$ cat config.mk
export PLATFORM = asap7
export DESIGN_NAME = instr_fetch
export DESIGN_NICKNAME = d
export VERILOG_FILES = /design/src/rtl/instr_fetch.sv
export SDC_FILE = /design/constraint.sdc
export NUM_CORES = 1
export LEC_CHECK = 0
export BUFFER_PORTS_ARGS = -buffer_cell BUFx2_ASAP7_75t_R
export CORE_MARGIN = 1
export CORE_UTILIZATION = 40
export CORNER = TC
export DETAILED_ROUTE_END_ITERATION = 7
export GPL_TIMING_DRIVEN = 0
export SYNTH_ARGS = -nofsm -noshare
export SYNTH_HDL_FRONTEND = slang
export SYNTH_SLANG_ARGS = --single-unit
export TNS_END_PERCENT = 50
$ cat constraint.sdc
# times in ps, capacitances in fF
create_clock -name clk -period 290 [get_ports clk]
set_clock_uncertainty 5 [all_clocks]
set_input_delay 58 -clock clk [delete_from_list [all_inputs] [get_ports clk]]
set_output_delay 58 -clock clk [all_outputs]
set_load 3 [all_outputs]
$ cat src/rtl/instr_fetch.sv
// instr_fetch: per-core fetch stage; reads one- or two-byte instructions byte by byte
// from the shared memory controller and hands {opcode, operand} to the decoder.
module instr_fetch #(
  parameter int          RD_LAT   = 1,
  parameter logic [7:0]  PC_RESET = 8'h00
) (
  input  logic        clk,
  input  logic        rst,
  output logic        mem_req,
  output logic [7:0]  mem_addr,
  input  logic        mem_ack,
  input  logic [7:0]  mem_rdata,
  input  logic        jump_en,
  input  logic [7:0]  jump_addr,
  input  logic        halt,
  output logic [15:0] instr,
  output logic [7:0]  instr_pc,
  output logic        instr_valid,
  input  logic        instr_ready
);
  typedef enum logic [2:0] {IDLE, REQ_OP, WAIT_OP, REQ_ARG, WAIT_ARG, OUT} state_e;
  localparam logic [1:0] LAT_M1 = 2'(RD_LAT - 1);
  state_e      state_q, state_d;
  logic [7:0]  pc_q, pc_d, ipc_q, ipc_d;
  logic [1:0]  cnt_q, cnt_d;
  logic [15:0] instr_q, instr_d;
  logic        lat_done;
  assign lat_done    = cnt_q == LAT_M1;
  assign mem_req     = state_q == REQ_OP || state_q == REQ_ARG;
  assign mem_addr    = pc_q;
  assign instr_valid = state_q == OUT;
  assign instr       = instr_q;
  assign instr_pc    = ipc_q;
  // instr/instr_pc are only observable in OUT, so they double as the opcode holding register
  always_comb begin
    state_d = state_q;
    pc_d    = pc_q;
    cnt_d   = cnt_q;
    instr_d = instr_q;
    ipc_d   = ipc_q;
    if (jump_en) begin
      pc_d    = jump_addr;
      cnt_d   = 2'd0;
      state_d = halt ? IDLE : REQ_OP;
    end else begin
      case (state_q)
        IDLE: state_d = halt ? IDLE : REQ_OP;
        REQ_OP, REQ_ARG: begin
          state_d = mem_ack ? (state_q == REQ_OP ? WAIT_OP : WAIT_ARG) : state_q;
          cnt_d   = mem_ack ? 2'd0 : cnt_q;
        end
        WAIT_OP: begin
          cnt_d   = lat_done ? cnt_q : cnt_q + 2'd1;
          pc_d    = lat_done ? pc_q + 8'd1 : pc_q;
          instr_d = lat_done ? {mem_rdata, 8'h00} : instr_q;
          ipc_d   = lat_done ? pc_q : ipc_q;
          state_d = !lat_done ? WAIT_OP : (mem_rdata[7] ? REQ_ARG : OUT);
        end
        WAIT_ARG: begin
          cnt_d   = lat_done ? cnt_q : cnt_q + 2'd1;
          pc_d    = lat_done ? pc_q + 8'd1 : pc_q;
          instr_d = lat_done ? {instr_q[15:8], mem_rdata} : instr_q;
          state_d = lat_done ? OUT : WAIT_ARG;
        end
        OUT: state_d = instr_ready ? (halt ? IDLE : REQ_OP) : OUT;
        default: state_d = IDLE;
      endcase
    end
  end
  always_ff @(posedge clk) begin
    if (rst) begin
      state_q <= IDLE;
      pc_q    <= PC_RESET;
      cnt_q   <= 2'd0;
      instr_q <= 16'h0000;
      ipc_q   <= PC_RESET;
    end else begin
      state_q <= state_d;
      pc_q    <= pc_d;
      cnt_q   <= cnt_d;
      instr_q <= instr_d;
      ipc_q   <= ipc_d;
    end
  end
endmodule
==> run metrics, run 1 <==
FF+latch area=~11 sq um; #FFs+latches synth=37; Yosys cell types=33; number of fill cells=408; WP data arrival=215 ps; kind of critical path=reg2out; clk buf depth=2; largest net degree at the start of global routing=13; Clock Pin Slew Worst Setup and Hold Paths=roughly 36 ps; Tmin final=278 ps; CP max stage cell=DFFHQNx1; nets=318; DR DRC count=0; area occupied by multi-input gates=14.7 sq um; routed wl M3=284 um; chip width=10.5 um; setup TNS=0 ps; # hold bufs at CTS=0; max_cap viols=0; GR Util All Layers=under 10%; RSZ-0062 raised after global routing=no; number of antenna-violating nets in the routed design=0; Pwr Density=a little under 9000 mW/mm^2; Tightest Pin Transition=61.3 ps; crit-path cells=BUFx6f, INVx2, AND3x1, BUFx2; GRT overflow=0; fmax=about 3600 MHz; DRT iter0 DRCs=35; worst-path fanout max=10; total stage count of the critical path=4; Worst Reg-to-Reg Cells=6; first-pass GRT wire length=roughly 950 um; Rows=31; die height=between 10 and 15 um; startpoint types=register; TritonCTS clock tree=done; Num CTS Buffers=5; Final Cycle Share=95.8%; vias per cell=just over 6; top sig layer=M5; Worst path top cell family by delay=buffers and inverters; worst skew pair latency=around 54 ps; final WL=approximately 600 um; Ys Warns=1; vias after detailed routing=about 2200; Final Max Tran Viols=0; IO Count=between 50 and 60; Mean Syn Cell Area=0.124 sq um; slowest stage delay, CP=between 60 and 70 ps; M4 routed WL=between 30 and 40 um; Root Driver=BUFx2; Placeable Area=70.5 sq um; run status=finished, final reports clean; final-report hold violation count=0; WL per Instance=around 1.7 um; PortBufs=54; Buf/Inv on CP=3; # setup viols final=0; Rel. slew slack=between 80% and 90%; Total Die Area=between 100 and 150 sq um; syn nets=roughly 260; dpl hpwl=approximately 470 um; Crit path required time=227 ps; DP Area=between 30 and 40 sq um; diode count=0; Area growth syn-to-layout=24.0%; DRT M2 WL=~250 um; total iterations of the first detailed-routing run=2; Setup crit end kind=output port; share of layout cells above drive strength 1=around half; Syn Std Cell Area=a little under 30 sq um; post-synthesis sequential area ratio=a little under two fifths; routability congestion estimate=around 0.53; Sink Count=37; post-route cell area=35.8 sq um; HP Class=in2reg; Initial Util=41.0%; number of global-route vias before repair=about 2200; Leak Pwr=around 36 nW; hold depth=2; H-Tree Depth=2; peak supply drop=~2600 uV; Synth Instances=233
[per-layer routing]
metal  global-route usage [%]  vias to the layer above
M7                          0                        -
M2                       14.4                     1169
M6                          0                        0
M5                       3.02                        0
M4                       2.06                       41
M3                       13.3                       91
M1                          -                      906
[synthesized netlist by cell type (all sizes together)]
| cell | n | area [sq um] |
|---|---|---|
| NOR3 | 1 | 0.160 |
| AND5 | 3 | 0.525 |
| AND4 | 2 | 0.204 |
| XOR2 | 2 | 0.321 |
| OA211 | 13 | 1.52 |
| OR2 | 2 | 0.175 |
| AND2 | 21 | 1.84 |
| OR4 | 1 | 0.102 |
| OR3 | 5 | 0.437 |
| DFFHQN | 37 | 10.8 |
| NAND2 | 14 | 1.22 |
| OAI21 | 4 | 0.467 |
| AOI211 | 1 | 0.175 |
| AND3 | 20 | 1.75 |
| OA21 | 21 | 2.14 |
| AO21 | 6 | 0.525 |
| NOR2 | 2 | 0.175 |
| OR5 | 4 | 0.467 |
| AO32 | 3 | 0.365 |
| AO22 | 3 | 0.394 |
| INV | 40 | 1.78 |
| BUF | 16 | 1.60 |
| XNOR2 | 5 | 0.831 |
| AO221 | 2 | 0.292 |
| AOI21 | 3 | 0.350 |
| OAI22 | 2 | 0.292 |
[state kept, by name (all words and copies together), names as in the netlist]
name	count
cnt_q	2
mem_addr	8
state_q	3
instr_pc	8
instr	16
[where the power goes]
| group | switching [mW] | leakage [nW] | total (mW) | internal (mW) |
|---|---|---|---|---|
| clock network | 0.0540 | 1.27 | 0.113 | 0.0593 |
| registers | 0.00367 | 8.22 | 0.157 | 0.154 |
| logic | 0.0218 | 26.5 | 0.0421 | 0.0203 |
[layout make-up]
| type | count | share of cell area (%) |
|---|---|---|
| clock inverter | 1 | 0.203 |
| multi-input combinational | 140 | 41.1 |
| clock buffer | 7 | 2.56 |
| tap | 62 | 5.05 |
| buffer | 16 | 4.48 |
| sequential | 37 | 30.2 |
| timing repair buffer | 56 | 11.5 |
| inverter | 40 | 4.97 |
[logic make-up after synthesis]
kind of cell    Yosys count  synth area share [%]
buf+inv                  56                  11.7
compound gates           58                  22.6
flops                    37                  37.3
simple gates             75                  24.4
xor+xnor                  7                  3.99
[what timing repair did]
item                                    CTS  global route
gates resized for setup                   1             0
setup buffers                             0             2
endpoints found under the setup margin    1             1
pin swaps                                 0             0
[per-stage QoR]
step | worst slack, ps | power [mW] | cells | hold WS (ps) | util, %
after floorplan | 47.7 | 0.192 | 233 | 47.7 | -
after global placement | 27.3 | 0.206 | 349 | 70.6 | 49.1
after detailed placement | 28.4 | 0.206 | 349 | 70.9 | 49.1
after CTS | 0.0434 | 0.313 | 357 | 6.53 | 50.6
after global routing | 1.36 | 0.321 | 359 | 4.54 | 50.8
final | 12.2 | 0.313 | 359 | 7.32 | 50.8
[placed cells by master, fill, tap and decap left out, types with 4 or more instances in the layout]
| cell type | Yosys | layout |
|---|---|---|
| BUFx2 | 6 | 65 |
| INVx1 | 38 | 38 |
| DFFHQNx1 | 37 | 36 |
| AND2x2 | 21 | 21 |
| OA21x2 | 21 | 21 |
| AND3x1 | 20 | 20 |
| NAND2x1 | 14 | 14 |
| OA211x2 | 13 | 13 |
| AO21x1 | 6 | 6 |
| BUFx3 | 4 | 6 |
| OR3x1 | 5 | 5 |
| BUFx6f | 4 | 4 |
| OAI21x1 | 4 | 4 |
| OR5x1 | 4 | 4 |
[worst paths after layout]
path | slack, ps | endpoint | from
worst max-delay path | 12 | instr_valid | state_q[2]
worst max register to register | 33 | state_q[0] | state_q[2]
worst min register to register | 69 | instr_pc[1] | instr_pc[1]
worst min-delay path | 7 | state_q[0] | rst
(Power assumes the default switching activity.)
==> run 2, diff against run 1 <==
- CORE_ASPECT_RATIO: default -> 0.6
==> run 2 against run 1 <==
Compared with the run above: final cell count down 4.7%; total power down 4.8%; global-route usage up 0.34 points; clock-buffer cell count down 1; non-clock buffer count down 2; setup slack better by 3.0 ps; hold slack better by 4.1 ps.
==> run metrics, run 2 (synthesis gave the netlist of run 1 again) <==
vias per cell=6.51 (+6.0%); final WL=627 um (+4.3%); routability congestion estimate=0.511 (-3.2%); CP max stage cell=DFFHQNx1; most common cell after layout, fill and taps aside=BUFx2; switching power of the nets=0.0768 mW (-3.4%); dpl ws=26.8 ps (-1.58 ps); Net Sw Frac=25.8% (+0.37 points); PortBufs=54 (unchanged); GR Util All Layers=7.04% (+0.34 points); setup TNS=0 ps (unchanged); Worst Reg-to-Reg Cells=5 (-1); DRT iter0 DRCs=27 (-23%); Pwr Density=8490 mW/mm^2 (-2.7%); fmax=3640 MHz (+1.1%); run status=finished, final reports clean; Placeable Area=70.7 sq um (+0.25%); H-Tree Depth=2 (unchanged); peak supply drop=3960 uV (+55%); dpl hpwl=482 um (+2.7%); Worst R2R Setup Slack=38 ps (+5 ps); # hold bufs at CTS=0 (unchanged); Worst path top cell family by delay=buffers and inverters; share of layout cells above drive strength 1=49.3% (-0.18 points); HP Class=in2reg; Rel. slew slack=82.1% (+1.3 points); Tmin final=275 ps (-2.96 ps); first-pass GRT wire length=991 um (+4.6%); slowest stage delay, CP=61 ps (-4 ps); Reg-to-Reg Start=state_q[2]; worst reg2reg endpoint=mem_addr[7]; chip width=13.0 um (+24%); worst skew pair latency=55 ps (+2 ps); Tightest Pin Transition=57.2 ps (-4.15 ps); clk buf depth=2 (unchanged); Worst Setup SP=state_q[2]; combinational share of power=13.8% (+0.3 points); Area growth syn-to-layout=21.3%; number of antenna-violating nets in the routed design=0 (unchanged); total stage count of the critical path=4 (unchanged); WP data arrival=212 ps (-3 ps); Sink Count=37 (unchanged); worst-path fanout max=10 (unchanged); Total Die Area=111 sq um (+1.0%); Worst Setup Slack, final=15.1 ps (+2.96 ps); Clock Pin Slew Worst Setup and Hold Paths=22 ps (-14 ps); Leak Pwr=35.5 nW (-1.5%); sequential power share=53.1% (+2.8 points); Initial Util=40.9% (-0.10 points); DR DRC count=0 (unchanged); crit path to=instr_valid; Setup crit end kind=output port; vias after detailed routing=2228 (+0.95%); Num CTS Buffers=5 (unchanged); TritonCTS clock tree=done; Buf/Inv on CP=3 (unchanged); number of global-route vias before repair=2003 (-7.3%); IO Count=56 (unchanged); kind of critical path=reg2out; max FFs per register=16 (unchanged); Final Max Tran Viols=0 (unchanged); startpoint types=register; # setup viols final=0 (unchanged); total iterations of the first detailed-routing run=5 (+3); die height=8.58 um (-18%); GRT overflow=0 (unchanged); most frequent cells in the layout=BUFx2 (60), INVx1 (37), DFFHQNx1 (36); Final Cycle Share=94.8% (-1.0 points); crit-path cells=BUFx6f, INVx2, AND3x1, BUFx2; final-report hold violation count=0 (unchanged); diode count=0 (unchanged); Crit path required time=227 ps (about the same); clock power share=33.1% (-3.1 points); nets=316 (-0.63%); largest net degree at the start of global routing=12 (-1); cell-internal power=0.221 mW (-5.3%); max_cap viols=0 (unchanged); WL per Instance=1.83 um (+9.5%); RSZ-0062 raised after global routing=no; Rows=24 (-23%); Root Driver=BUFx4
[run 2: changes by cell type in the layout (fill, tap and decap cells not counted), sizes merged]
cell  before  now
BUF       79   76
[run 2: worst min path at each step]
stage                            from  cells past startpoint           to
after floorplan                   rst                      1   state_q[0]
after global placement    instr_pc[4]                      2  instr_pc[4]
after detailed placement  instr_pc[2]                      2  instr_pc[2]
after CTS                         rst                      2  mem_addr[2]
after global routing              rst                      2   state_q[0]
final                             rst                      2   state_q[0]
[run 2: power groups by stage]
stage	Clock, mW	Combinational, mW	Sequential (mW)
3_5_place_dp	0	0.0413	0.164
6_report	0.0984	0.0411	0.158
2_1_floorplan	0	0.0286	0.164
5_1_grt	0.106	0.0432	0.158
3_3_place_gp	0	0.0412	0.164
4_1_cts	0.0998	0.0414	0.158
[run 2: per-stage QoR]
step | hold WS, ps | cells | area (sq um) | total power, mW | util [%]
final | 11.4 | 342 | 35.1 | 0.298 | 49.6
after global routing | 10.2 | 342 | 35.1 | 0.307 | 49.6
after CTS | 13.5 | 342 | 35.0 | 0.299 | 49.5
after detailed placement | 70.9 | 335 | 34.2 | 0.206 | 48.4
after global placement | 70.5 | 335 | 34.2 | 0.206 | 48.4
after floorplan | 47.7 | 233 | 28.9 | 0.192 | -
[run 2: worst register-to-register path: stages (launching register included)]
cell,delay [ps]
DFFHQNx1,61
XOR2x2,51
AND4x1,42
BUFx3,31
AND2x2,25
AO32x2,27
[run 2: what timing repair did]
item / 4_1_cts / 5_1_grt
setup buffers: 0 / 0
resized for setup: 0 / 2
setup endpoints to repair: 0 / 2
[run 2: metal layers]
layer	GRT usage (%)	up-vias	wire length (um)
M5	2.70	0	29
M2	18.5	1147	293
M1	-	901	-
M4	2.54	41	58
M7	0	-	0
M6	0	0	0
M3	11.0	139	245
[run 2: layout make-up]
| type | count | area, sq um |
|---|---|---|
| Fill cell | 397 | 35.6 |
| Multi-Input combinational cell | 140 | 14.7 |
| Sequential cell | 37 | 10.8 |
| Timing Repair Buffer | 54 | 3.94 |
| Inverter | 40 | 1.79 |
| Buffer | 16 | 1.60 |
| Tap cell | 48 | 1.40 |
| Clock buffer | 6 | 0.714 |
| Clock inverter | 1 | 0.0729 |
